==> src/rtl/spm_pkg.sv <==
// Shared definitions for the serial-parallel multiplier controller: FSM encoding,
// default operand width and the counter-width helper.
package spm_pkg;

  localparam int SPM_SIZE_DEFAULT = 8;

  typedef enum logic [1:0] {
    ST_IDLE  = 2'd0,
    ST_CLEAR = 2'd1,
    ST_RUN   = 2'd2,
    ST_DONE  = 2'd3
  } spm_state_e;

  // Counter must reach 2*size inclusive (final product capture cycle).
  function automatic int spm_cnt_width(input int size);
    return $clog2(2 * size + 1);
  endfunction

endpackage

==> src/rtl/spm_ctrl_shreg.sv <==
// Right-shifting register with parallel load: PISO via ser_o, SIPO via ser_i.
// shifted_o is the value the register takes on a shift, so callers can grab it same-edge.
module spm_ctrl_shreg #(
  parameter int W = 8
) (
  input  logic         clk,
  input  logic         rst_n,
  input  logic         load_i,
  input  logic [W-1:0] load_val_i,
  input  logic         shift_i,
  input  logic         ser_i,
  output logic [W-1:0] q_o,
  output logic [W-1:0] shifted_o,
  output logic         ser_o
);

  logic [W-1:0] sh_q;
  logic [W-1:0] sh_d;

  genvar gi;
  generate
    for (gi = 0; gi < W; gi++) begin : g_bit
      if (gi == W - 1) begin : g_top
        assign shifted_o[gi] = ser_i;
      end else begin : g_low
        assign shifted_o[gi] = sh_q[gi+1];
      end
    end
  endgenerate

  always_comb begin
    sh_d = sh_q;
    if (load_i) begin
      sh_d = load_val_i;
    end else if (shift_i) begin
      sh_d = shifted_o;
    end
  end

  always_ff @(posedge clk or negedge rst_n) begin
    if (!rst_n) begin
      sh_q <= '0;
    end else begin
      sh_q <= sh_d;
    end
  end

  assign q_o   = sh_q;
  assign ser_o = sh_q[0];

endmodule

==> src/rtl/spm_ctrl.sv <==
// Controller for an external registered serial-parallel multiplier: feeds the
// multiplier bits LSB first, collects 2*SIZE product bits and presents the product.
module spm_ctrl
  import spm_pkg::*;
#(
  parameter int SIZE = SPM_SIZE_DEFAULT
) (
  input  logic              clk,
  input  logic              rst,
  input  logic              start,
  input  logic [SIZE-1:0]   mc,
  input  logic [SIZE-1:0]   mp,
  output logic              busy,
  output logic              done,
  output logic [2*SIZE-1:0] prod,
  output logic [SIZE-1:0]   spm_x,
  output logic              spm_y,
  output logic              spm_clr,
  input  logic              spm_p
);

  localparam int CW = spm_cnt_width(SIZE);
  localparam logic [CW-1:0] CNT_LAST = CW'(2 * SIZE);
  localparam logic [CW-1:0] CNT_YEND = CW'(SIZE);

  spm_state_e        state_q, state_d;
  logic [CW-1:0]     cnt_q, cnt_d;
  logic [SIZE-1:0]   x_q, x_d;
  logic [2*SIZE-1:0] prod_q, prod_d;

  logic              accept;
  logic              mp_shift;
  logic              pr_shift;
  logic              mp_ser;
  logic [SIZE-1:0]   mp_q;
  logic [SIZE-1:0]   mp_next;
  logic              pr_ser;
  logic [2*SIZE-1:0] pr_q;
  logic [2*SIZE-1:0] pr_next;
  logic              unused_ok;

  spm_ctrl_shreg #(.W(SIZE)) u_mp_shreg (
    .clk        (clk),
    .rst_n      (rst),
    .load_i     (accept),
    .load_val_i (mp),
    .shift_i    (mp_shift),
    .ser_i      (1'b0),
    .q_o        (mp_q),
    .shifted_o  (mp_next),
    .ser_o      (mp_ser)
  );

  // Shadow register: product bits enter at the MSB, so bit 0 lands at the LSB after 2*SIZE shifts.
  spm_ctrl_shreg #(.W(2 * SIZE)) u_pr_shreg (
    .clk        (clk),
    .rst_n      (rst),
    .load_i     (1'b0),
    .load_val_i ('0),
    .shift_i    (pr_shift),
    .ser_i      (spm_p),
    .q_o        (pr_q),
    .shifted_o  (pr_next),
    .ser_o      (pr_ser)
  );

  assign unused_ok = ^{mp_q, mp_next, pr_q, pr_ser};

  always_comb begin
    state_d  = state_q;
    cnt_d    = cnt_q;
    x_d      = x_q;
    prod_d   = prod_q;
    accept   = 1'b0;
    mp_shift = 1'b0;
    pr_shift = 1'b0;
    busy     = 1'b0;
    done     = 1'b0;
    spm_y    = 1'b0;
    case (state_q)
      ST_IDLE: begin
        if (start) begin
          accept  = 1'b1;
          state_d = ST_CLEAR;
        end
      end
      ST_CLEAR: begin
        busy    = 1'b1;
        cnt_d   = '0;
        state_d = ST_RUN;
      end
      ST_RUN: begin
        busy  = 1'b1;
        cnt_d = cnt_q + CW'(1);
        if (cnt_q < CNT_YEND) begin
          spm_y    = mp_ser;
          mp_shift = 1'b1;
        end
        // spm_p lags spm_y by one cycle, so nothing useful arrives at cnt=0.
        if (cnt_q != '0) begin
          pr_shift = 1'b1;
        end
        if (cnt_q == CNT_LAST) begin
          prod_d  = pr_next;
          cnt_d   = '0;
          state_d = ST_DONE;
        end
      end
      ST_DONE: begin
        done = 1'b1;
        if (start) begin
          accept  = 1'b1;
          state_d = ST_CLEAR;
        end else begin
          state_d = ST_IDLE;
        end
      end
      default: state_d = ST_IDLE;
    endcase
    if (accept) begin
      x_d = mc;
    end
  end

  always_ff @(posedge clk or negedge rst) begin
    if (!rst) begin
      state_q <= ST_IDLE;
      cnt_q   <= '0;
      x_q     <= '0;
      prod_q  <= '0;
    end else begin
      state_q <= state_d;
      cnt_q   <= cnt_d;
      x_q     <= x_d;
      prod_q  <= prod_d;
    end
  end

  // Held in clear while reset is asserted so the multiplier never leaves reset dirty.
  assign spm_clr = (state_q == ST_CLEAR) | ~rst;
  assign spm_x   = x_q;
  assign prod    = prod_q;

endmodule

==> config.mk <==
export PLATFORM = asap7
export DESIGN_NAME = spm_ctrl
export DESIGN_NICKNAME = d
export VERILOG_FILES = /design/src/rtl/spm_pkg.sv /design/src/rtl/spm_ctrl_shreg.sv /design/src/rtl/spm_ctrl.sv
export SDC_FILE = /design/constraint.sdc
export NUM_CORES = 1
export LEC_CHECK = 0
export ABC_CLOCK_PERIOD_IN_PS = 450
export BUFFER_PORTS_ARGS = -buffer_cell BUFx4_ASAP7_75t_R
export CELL_PAD_IN_SITES_DETAIL_PLACEMENT = 0
export CELL_PAD_IN_SITES_GLOBAL_PLACEMENT = 2
export CORE_MARGIN = 0.75
export CORE_UTILIZATION = 38
export CORNER = WC
export DETAILED_ROUTE_END_ITERATION = 10
export GPL_TIMING_DRIVEN = 0
export PLACE_DENSITY_LB_ADDON = 0.12
export SLEW_MARGIN = 25
export SYNTH_ARGS = -nofsm -noshare
export SYNTH_HDL_FRONTEND = slang
export SYNTH_SLANG_ARGS = --single-unit
==> constraint.sdc <==
# times in ps, capacitances in fF
create_clock -name clk -period 450 [get_ports clk]
set_input_delay 45 -clock clk [delete_from_list [all_inputs] [get_ports clk]]
set_output_delay 45 -clock clk [all_outputs]
set_load 5 [all_outputs]
After elaboration in Yosys (flattened, before gate mapping):

Cells that the tools add are included.
Widths: inputs -> output; s select.

* flip-flop bits (word level): 55
* input bits: 20
* output and inout bits: 28
* logic and storage cells: 42

* $add $sub $neg: 1
* order comparisons: 1
* eq/ne operators: 6
* multiplexer cells: 18
* bitwise operators: 2
* reduce and logical (&&, ||, !) cells: 8

Operators by type and width (number)
* $mux 8: 2
* $mux 1: 11
* $pmux 5 s2: 1
* $pmux 2 s4: 1
* $add 5x1->5 const B: 1
* $eq 5x5->1 const B: 1
* $lt 5x4->1 const B: 1
* $mux 5: 1
* $reduce_bool 5->1: 1
* $eq 2x2->1 const B: 2
* $mux 2: 2
* $ne 2x2->1 const B: 2
* $reduce_and 2->1: 2
* $reduce_bool 2->1: 2
* $reduce_or 2->1: 2
* $eq 2x1->1 const B: 1
* $logic_not 2->1: 1
* $not 1->1: 1
* $or 1x1->1: 1

Longest topological paths before layout:

Gate-level depths: netlist of run 1.

* depth after elaboration: 5
* depth in mapped cells: 7
* mapped depth without buffers: 4

Modules after synthesis:

A second synthesis of run 1 with hierarchy kept.

* cells, all modules: 319
* area total of the unflattened synthesis: 43.711 um2

Modules (own cells, without submodules)
* spm_ctrl: instances 1, cells each 159, area an instance 22.789 um2, sequential area each 11.751 um2
* spm_ctrl_shreg (u_pr_shreg): instances 1, cells each 105, area an instance 13.720 um2, sequential area each 6.065 um2
* spm_ctrl_shreg (u_mp_shreg): instances 1, cells each 55, area an instance 7.203 um2, sequential area each 3.033 um2

Worst setup path before layout of run 1:

OpenSTA, ideal clock, no wires.

* path kind: flip-flop to flip-flop
* start point: reg cnt_q[1]
* end point: reg u_pr_shreg.sh_q[14] (netlist: u_pr_shreg.q_o[14])
* library setup time: 37.6 ps
* arrival time: 321.5 ps
* required time: 412.4 ps
* slack: 91.0 ps
* stages on the path, launching flop included: 6
* path buffers: 2
* period minus slack after synthesis: 359.0 ps
* path through: DFFASRHQNx1 -> AND5x1 -> OR3x1 -> BUFx3 -> BUFx3 -> AOI21x1

* longest elaborated chain between the ends: 3

Ends and longest elaborated chain
* start, declared: RTL line spm_ctrl.sv:27 `logic [CW-1:0] cnt_q, cnt_d;`
* start signal, assigned: RTL line spm_ctrl.sv:133 `cnt_q <= cnt_d;`
* $reduce_bool 5->1: RTL line spm_ctrl.sv:100 `if (cnt_q != '0) begin`
* $mux 1: RTL line spm_ctrl.sv:100
* $mux 1: RTL line spm_ctrl.sv:80 `case (state_q)`
* end signal, assigned: RTL line spm_ctrl_shreg.sv:42 `sh_q <= '0;`
* end signal, assigned: RTL line spm_ctrl_shreg.sv:44 `sh_q <= sh_d;`
* end, declared: RTL line spm_ctrl_shreg.sv:17 `logic [W-1:0] sh_q;`

No other way between the ends.
A chain may end at the register's enable or synchronous reset.

Final worst setup path of run 1:

* start point: reg state_q[1]
* end point: out spm_y

* longest elaborated chain between the ends: 2

Ends and longest elaborated chain
* start, declared: RTL line spm_ctrl.sv:26 `spm_state_e state_q, state_d;`
* start signal, assigned: RTL line spm_ctrl.sv:132 `state_q <= state_d;`
* $eq 2x2->1: RTL line spm_ctrl.sv:80
* $mux 1: RTL line spm_ctrl.sv:80
* end, declared: RTL line spm_ctrl.sv:17 `output logic spm_y,`

No other way between the ends.

==> PnR_summary.wiki, run 1 <==
{| class="wikitable"
! Metric !! Value
|-
| Initial DRT Pass Iterations || 2
|-
| Clock Skew || 10.9 ps
|-
| Worst slew margin relative to its limit || 21.9%
|-
| Port Buffers || 46
|-
| RSZ-0062 raised after global routing || false
|-
| Register area share after synthesis || 53.6%
|-
| DRC violations left || 0
|-
| Ratio of cells with drive above 1 in the final layout || 35.1%
|-
| Largest stage delay on the critical path || 111 ps
|-
| Slowest cell on the critical path || DFFASRHQNx1_ASAP7_75t_R
|-
| Die Wd || 11.5 um
|-
| Pin count of the biggest net entering global routing || 56
|-
| Post-DP HPWL || 454 um
|-
| Final critical delay including setup and external delays || 429 ps
|-
| Most used cell along the critical path || BUFx6f_ASAP7_75t_R
|-
| Leakage Power || 534 nW
|-
| Area of all sequential standard cells || 20.5 um^2
|-
| Die Y || 11.5 um
|-
| Starting density of the core || 39.3%
|-
| Htree depth || 2
|-
| Final Hold Slack || -8.65 ps
|-
| Worst path required time || 405 ps
|-
| Average instance area after synthesis || 0.150 um^2
|-
| Int Pwr || 0.337 mW
|-
| Comb power frac || 57.8%
|-
| Grt total ovfl || 0
|-
| Core area || 97.1 um^2
|-
| Setup slack of the most critical reg-to-reg path || 33 ps
|-
| Via Count || 2505
|-
| Growth of design area from synthesis to finish || 28.0%
|-
| Per-cell via count in the routed design || 5.63
|-
| Count of clock tree sinks || 54
|-
| Share of total power consumed by net switching || 40.5%
|-
| Wirelength per Cell || 1.48 um
|-
| Area occupied by multi-input gates || 13.7 um^2
|-
| Setup WS pre-CTS || 64.6 ps
|-
| Number of warnings reported in the yosys synthesis log || 1
|-
| Library cell used as clock root buffer || BUFx2_ASAP7_75t_R
|-
| Psw || 0.230 mW
|-
| Number of instances in the synthesized netlist || 254
|-
| TritonCTS clock tree || done
|-
| Startpoint type of the worst setup path || flip-flop
|-
| Slew @ Worst Pin || 250 ps
|-
| Pwr Density || 11600 mW/mm^2
|-
| Number of antenna-violating nets in the routed design || 0
|-
| Maximum operating frequency || 2330 MHz
|-
| Number of top-level pins || 48
|-
| Post-Syn Area || 38.2 um^2
|-
| Worst setup margin || 21.1 ps
|-
| Run status || finished with violations
|-
| R2r endpoint || u_mp_shreg.q_o[7]$_DFFE_PN0P_
|-
| Post-synth cell types || 30
|-
| Count of antenna diodes in the layout || 0
|-
| Max clock buf depth || 2
|-
| Number of buffers created by CTS || 5
|-
| Register share of total power || 33.7%
|-
| Worst-path cell chain || BUFx6f, INVx6, AND4x1, BUFx6f, AND2x2, BUFx6f
|-
| Cell area after layout || 48.9 um^2
|-
| Detailed-route wire length || 660 um
|-
| Number of cells traversed by the worst register-to-register path || 7
|-
| Number of slew-limit violations in the final report || 0
|-
| Clk slew on worst S/H paths || 74 ps
|-
| Via count of the first global-routing pass || 2412
|-
| Endpoints failing hold || 4
|-
| Initial drt markers || 92
|-
| Row count || 36
|-
| Total Routing Usage GR || 6.31%
|-
| Count of fill cells added during filler insertion || 568
|-
| Worst-Skew Late Latency || 90 ps
|-
| Placed Cells incl. Taps || 425
|-
| Post-Route Utilization || 50.3%
|-
| Kind of critical path || reg -> out
|-
| Global-route wire length before repair || 1110 um
|-
| Area of placed instances || 47.3 um^2
|-
| Setup violations, final || 0
|-
| Critical Path AT || 384 ps
|-
| Final nets || 392
|-
| Final non-filler cell total || 445
|-
| Reported max-cap violation count || 0
|-
| Post-synthesis register bit count || 54
|-
| Failing checks || negative hold slack
|-
| Hold WC Path Type || in -> async
|-
| Last weighted congestion value of the routability-driven placer || 0.514
|-
| Post-Route Setup TNS || 0 ps
|-
| Largest driver fanout on the critical path || 8
|-
| VDD IR max || 0.00335 V
|-
| DIE AREA || 133 um^2
|-
| Capturing element type of the critical path || output pin
|-
| Total power consumption of the routed design || 0.568 mW
|-
| Origin of the critical flop-to-flop path || state_q[1]$_DFFE_PN0P_
|-
| Share of the cycle needed by the critical path after routing || 95.3%
|-
| Fraction of power consumed by the clock network || 8.5%
|}
==> logic make-up (layout without fill, tap and decap cells) <==
kind of cell | count (synthesis) | in the layout | share of synthesized area, %
buffers and inverters | 61 | 127 | 10.3
other | 1 | 54 | 0.115
DFF | 54 | 54 | 53.6
xor gates and xnor gates | 1 | 1 | 0.458
and+or+nand+nor | 73 | 73 | 18.1
AOI/OAI and AO/OA | 64 | 64 | 17.4
==> sequential cells by signal (all words and copies together), names as in the netlist <==
signal          cells
prod               16
cnt_q               5
state_q             2
u_pr_shreg.q_o     15
spm_x               8
u_mp_shreg.q_o      8
==> layout make-up <==
type                            count  area share (%)
Tap cell                           72            4.29
Clock buffer                        6           0.895
Inverter                           42            3.97
Multi-Input combinational cell    138            28.1
Tie cell                           54            4.83
Timing Repair Buffer               60            12.0
Buffer                             17            3.70
Sequential cell                    54            41.9
Clock inverter                      2           0.328
==> how the worst max path moves through the flow <==
stage / startpoint / endpoint / slack, ps
floorplan: cnt_q[1]$_DFFE_PN0P_ / u_pr_shreg.q_o[14]$_DFFE_PN0P_ / 91
global placement: cnt_q[1]$_DFFE_PN0P_ / prod[4]$_DFFE_PN0P_ / 64
detailed placement: cnt_q[1]$_DFFE_PN0P_ / prod[7]$_DFFE_PN0P_ / 65
CTS: state_q[1]$_DFFE_PN0P_ / spm_y / 0.9
global route: state_q[1]$_DFFE_PN0P_ / spm_y / 0.5
finish: state_q[1]$_DFFE_PN0P_ / spm_y / 21
==> cell usage after synthesis <==
cell type | instances | area share (%)
AND2x2_ASAP7_75t_R | 17 | 3.9
AND3x1_ASAP7_75t_R | 16 | 3.7
AND4x1_ASAP7_75t_R | 1 | 0.27
AND5x1_ASAP7_75t_R | 1 | 0.31
AND5x2_ASAP7_75t_R | 1 | 0.76
AO21x1_ASAP7_75t_R | 18 | 4.1
AO32x1_ASAP7_75t_R | 5 | 1.5
AOI21x1_ASAP7_75t_R | 14 | 4.3
AOI22x1_ASAP7_75t_R | 1 | 0.38
BUFx2_ASAP7_75t_R | 6 | 1.1
BUFx3_ASAP7_75t_R | 5 | 1.1
BUFx6f_ASAP7_75t_R | 8 | 3.1
DFFASRHQNx1_ASAP7_75t_R | 54 | 54
INVx1_ASAP7_75t_R | 39 | 4.5
INVx2_ASAP7_75t_R | 2 | 0.31
INVx4_ASAP7_75t_R | 1 | 0.23
NAND2x1_ASAP7_75t_R | 17 | 3.9
NAND2x2_ASAP7_75t_R | 1 | 0.38
NOR2x1_ASAP7_75t_R | 2 | 0.46
NOR2x2_ASAP7_75t_R | 1 | 0.38
NOR3x1_ASAP7_75t_R | 1 | 0.42
OA211x2_ASAP7_75t_R | 1 | 0.31
OA21x2_ASAP7_75t_R | 21 | 5.6
OAI21x1_ASAP7_75t_R | 4 | 1.2
OR2x2_ASAP7_75t_R | 1 | 0.23
OR3x1_ASAP7_75t_R | 10 | 2.3
OR4x1_ASAP7_75t_R | 3 | 0.80
OR5x1_ASAP7_75t_R | 1 | 0.31
TIEHIx1_ASAP7_75t_R | 1 | 0.11
XNOR2x1_ASAP7_75t_R | 1 | 0.46
==> power by group through the flow <==
| stage | clock [mW] | sequential (mW) | combinational [mW] |
|---|---|---|---|
| final | 0.0481 | 0.192 | 0.328 |
| after global routing | 0.0532 | 0.195 | 0.345 |
| after CTS | 0.0502 | 0.192 | 0.333 |
| after detailed placement | 0 | 0.196 | 0.323 |
| after global placement | 0 | 0.195 | 0.322 |
| after floorplan | 0 | 0.192 | 0.255 |
==> repair_timing <==
action,CTS,global route
hold endpoints to repair,57,7
setup buffers,4,0
pin swaps,1,0
resized for setup,0,6
hold buffers,3,7
endpoints found under the setup margin,1,4
==> metal layers <==
| metal | wire length (um) | GRT usage, % | part of all wire (%) |
|---|---|---|---|
| M7 | 0 | 0 | 0 |
| M6 | 0 | 0 | 0 |
| M5 | 25 | 2.02 | 3.8 |
| M4 | 34 | 1.91 | 5.2 |
| M3 | 315 | 12.2 | 48 |
| M2 | 284 | 14.9 | 43 |
==> cells in the final DEF, fill, tap and decap left out, drive strengths merged <==
| cell type | instances |
|---|---|
| AND2 | 17 |
| AND3 | 16 |
| AND4 | 1 |
| AND5 | 2 |
| AO21 | 18 |
| AO32 | 5 |
| AOI21 | 14 |
| AOI22 | 1 |
| BUF | 83 |
| DFFASRHQN | 54 |
| INV | 44 |
| NAND2 | 18 |
| NOR2 | 3 |
| NOR3 | 1 |
| OA21 | 21 |
| OA211 | 1 |
| OAI21 | 4 |
| OR2 | 1 |
| OR3 | 10 |
| OR4 | 3 |
| OR5 | 1 |
| TIEHI | 54 |
| XNOR2 | 1 |
==> worst max-delay path, delay by kind of cell, from the launching register on <==
family                 cells  cell delay (ps)
buffers and inverters      4              109
and+or+nand+nor            2               76
DFF                        1              111
No activity file was read; power rests on OpenSTA's default activity.
==> run 2, diff against run 1 <==
--- a/config.mk
+++ b/config.mk
@@ -13,7 +13,6 @@
 export CORE_UTILIZATION = 38
 export CORNER = WC
 export DETAILED_ROUTE_END_ITERATION = 10
-export GPL_TIMING_DRIVEN = 0
 export PLACE_DENSITY_LB_ADDON = 0.12
 export SLEW_MARGIN = 25
 export SYNTH_ARGS = -nofsm -noshare
==> run 2 against run 1 <==
The flow now finishes without violations. First-iteration DRC count fell by 29%. Cell area is essentially flat. Worst setup slack worse by 4.2 ps. Critical endpoint unchanged. Combinational power shrank 2%. Total power fell by 1.2%. Cell count increased by 0.90%. Count of clock-buffer cells in the layout is the same. Critical path type unchanged. Via count up 2.8%. Sequential power is essentially flat. Global-route usage decreased by 0.21 points. Clock power is 2% lower.
==> PnR_summary.wiki, run 2 (synthesized netlist as in run 1, its figures left out) <==
{| class="wikitable"
! Metric !! Value
|-
| Via Count || 2575 (was 2505)
|-
| Setup violations, final || 0 (unchanged)
|-
| Last weighted congestion value of the routability-driven placer || 0.528 (was 0.514)
|-
| Flip-flop count of the largest register after layout || 16 (unchanged)
|-
| Worst slew margin relative to its limit || 51.0% (was 21.9%)
|-
| Pwr Density || 11500 mW/mm^2 (was 11600 mW/mm^2)
|-
| Detailed-route wire length || 643 um (was 660 um)
|-
| Hold WC Path Type || in -> reg (was in -> async)
|-
| Final non-filler cell total || 449 (was 445)
|-
| Reported max-cap violation count || 0 (unchanged)
|-
| Setup WS pre-CTS || 63.5 ps (was 64.6 ps)
|-
| Starting density of the core || 39.3% (unchanged)
|-
| Htree depth || 2 (unchanged)
|-
| Highest-count cells in the layout ignoring fill and taps || DFFASRHQNx1_ASAP7_75t_R, TIEHIx1_ASAP7_75t_R, BUFx4_ASAP7_75t_R (unchanged)
|-
| M2 track demand over resource in global routing || 14.8% (was 14.9%)
|-
| Count of clock tree sinks || 54 (unchanged)
|-
| Post-Route Setup TNS || 0 ps (unchanged)
|-
| DIE AREA || 133 um^2 (unchanged)
|-
| Area of placed instances || 46.3 um^2 (was 47.3 um^2)
|-
| Via count of the first global-routing pass || 2320 (was 2412)
|-
| Maximum operating frequency || 2310 MHz (was 2330 MHz)
|-
| Number of buffers created by CTS || 5 (unchanged)
|-
| Clk slew on worst S/H paths || 77 ps (was 74 ps)
|-
| Global-route wire length before repair || 1080 um (was 1110 um)
|-
| Die Y || 11.5 um (unchanged)
|-
| Library cell used as clock root buffer || BUFx2_ASAP7_75t_R (unchanged)
|-
| Kind of critical path || reg -> out (unchanged)
|-
| Share of the cycle needed by the critical path after routing || 96.2% (was 95.3%)
|-
| Largest driver fanout on the critical path || 8 (unchanged)
|-
| Startpoint type of the worst setup path || flip-flop (unchanged)
|-
| Ratio of cells with drive above 1 in the final layout || 36.1% (was 35.1%)
|-
| Grt total ovfl || 0 (unchanged)
|-
| Clock Skew || 10.8 ps (was 10.9 ps)
|-
| Die Wd || 11.5 um (unchanged)
|-
| Post-Route Utilization || 50.4% (was 50.3%)
|-
| Critical Path AT || 388 ps (was 384 ps)
|-
| VDD IR max || 0.00288 V (was 0.00335 V)
|-
| Placed Cells incl. Taps || 418 (was 425)
|-
| Pin count of the biggest net entering global routing || 32 (was 56)
|-
| Grt M4 use || 1.85% (was 1.91%)
|-
| Number of antenna-violating nets in the routed design || 0 (unchanged)
|-
| Initial DRT Pass Iterations || 2 (unchanged)
|-
| DRC violations left || 0 (unchanged)
|-
| Most utilized layer in the global route result || M2 (unchanged)
|-
| Endpoints failing hold || 0 (was 4)
|-
| Total power consumption of the routed design || 0.562 mW (was 0.568 mW)
|-
| Core area || 97.1 um^2 (unchanged)
|-
| Max clock buf depth || 2 (unchanged)
|-
| Cell area after layout || 48.9 um^2 (about the same)
|-
| Worst-Skew Late Latency || 88 ps (was 90 ps)
|-
| Growth of design area from synthesis to finish || 28.1% (was 28.0%)
|-
| Initial drt markers || 65 (was 92)
|-
| Per-cell via count in the routed design || 5.73 (was 5.63)
|-
| Number of slew-limit violations in the final report || 0 (unchanged)
|-
| Worst setup margin || 16.9 ps (was 21.1 ps)
|-
| Final Hold Slack || 11.6 ps (was -8.65 ps)
|-
| Number of top-level pins || 48 (unchanged)
|-
| Worst path required time || 405 ps (about the same)
|-
| Final nets || 396 (was 392)
|-
| Count of antenna diodes in the layout || 0 (unchanged)
|-
| Total Routing Usage GR || 6.11% (was 6.31%)
|-
| Post-DP HPWL || 454 um (about the same)
|-
| TritonCTS clock tree || done (unchanged)
|-
| Capturing element type of the critical path || output pin (unchanged)
|-
| Final critical delay including setup and external delays || 433 ps (was 429 ps)
|-
| Leakage Power || 520 nW (was 534 nW)
|-
| Global-route track usage on M3 || 11.6% (was 12.2%)
|-
| Slew @ Worst Pin || 157 ps (was 250 ps)
|-
| Port Buffers || 47 (was 46)
|-
| Row count || 36 (unchanged)
|-
| Wirelength per Cell || 1.43 um (was 1.48 um)
|-
| Run status || completed (was finished with violations)
|}
run 2: final timing paths:
kind,start,end,slack [ps],depth (start not counted)
worst max-delay path,state_q[1]$_DFFE_PN0P_,spm_y,17,4
worst min-delay path,spm_p,prod[15]$_DFFE_PN0P_,12,3
worst max register to register,state_q[1]$_DFFE_PN0P_,u_mp_shreg.q_o[7]$_DFFE_PN0P_,38,6
worst min register to register,u_pr_shreg.q_o[1]$_DFFE_PN0P_,u_pr_shreg.q_o[1]$_DFFE_PN0P_,83,1
max in group asynchronous,rst,prod[1]$_DFFE_PN0P_,345,5
min in group asynchronous,rst,prod[11]$_DFFE_PN0P_,18,4
run 2: layout make-up:
| class | count | area [um^2] |
|---|---|---|
| fillers | 561 | 48.2 |
| flip-flops and latches | 54 | 20.5 |
| multi-input cells | 138 | 13.7 |
| repair buffers | 81 | 7.73 |
| tie cells | 54 | 2.36 |
| well taps | 72 | 2.10 |
| inverters | 42 | 1.91 |
| clock buffers | 6 | 0.437 |
| clock inverters | 2 | 0.160 |
run 2: per-layer routing:
layer	wire, um	part of all wire [%]
M5	26	4.0
M3	303	47
M4	38	5.9
M6	0	0
M2	274	43
M7	0	0
run 2: what timing repair did:
action | in CTS | in global routing
endpoints found under the hold margin | 35 | 11
setup buffers | 2 | 6
hold buffers | 5 | 8
pin swaps | 2 | 1
resized for setup | 6 | 1
setup endpoints to repair | 2 | 2
run 2: critical path, stage by stage, from the launching register on:
cell and delay [ps]:
DFFASRHQNx1_ASAP7_75t_R 128, INVx4_ASAP7_75t_R 33, AND4x2_ASAP7_75t_R 73, AND2x2_ASAP7_75t_R 38, BUFx6f_ASAP7_75t_R 28
run 2: report_power, final:
| group | switching [mW] | internal, mW |
|---|---|---|
| sequential | 0.0247 | 0.168 |
| combinational | 0.169 | 0.152 |
| clock | 0.0347 | 0.0125 |
| total | 0.228 | 0.333 |
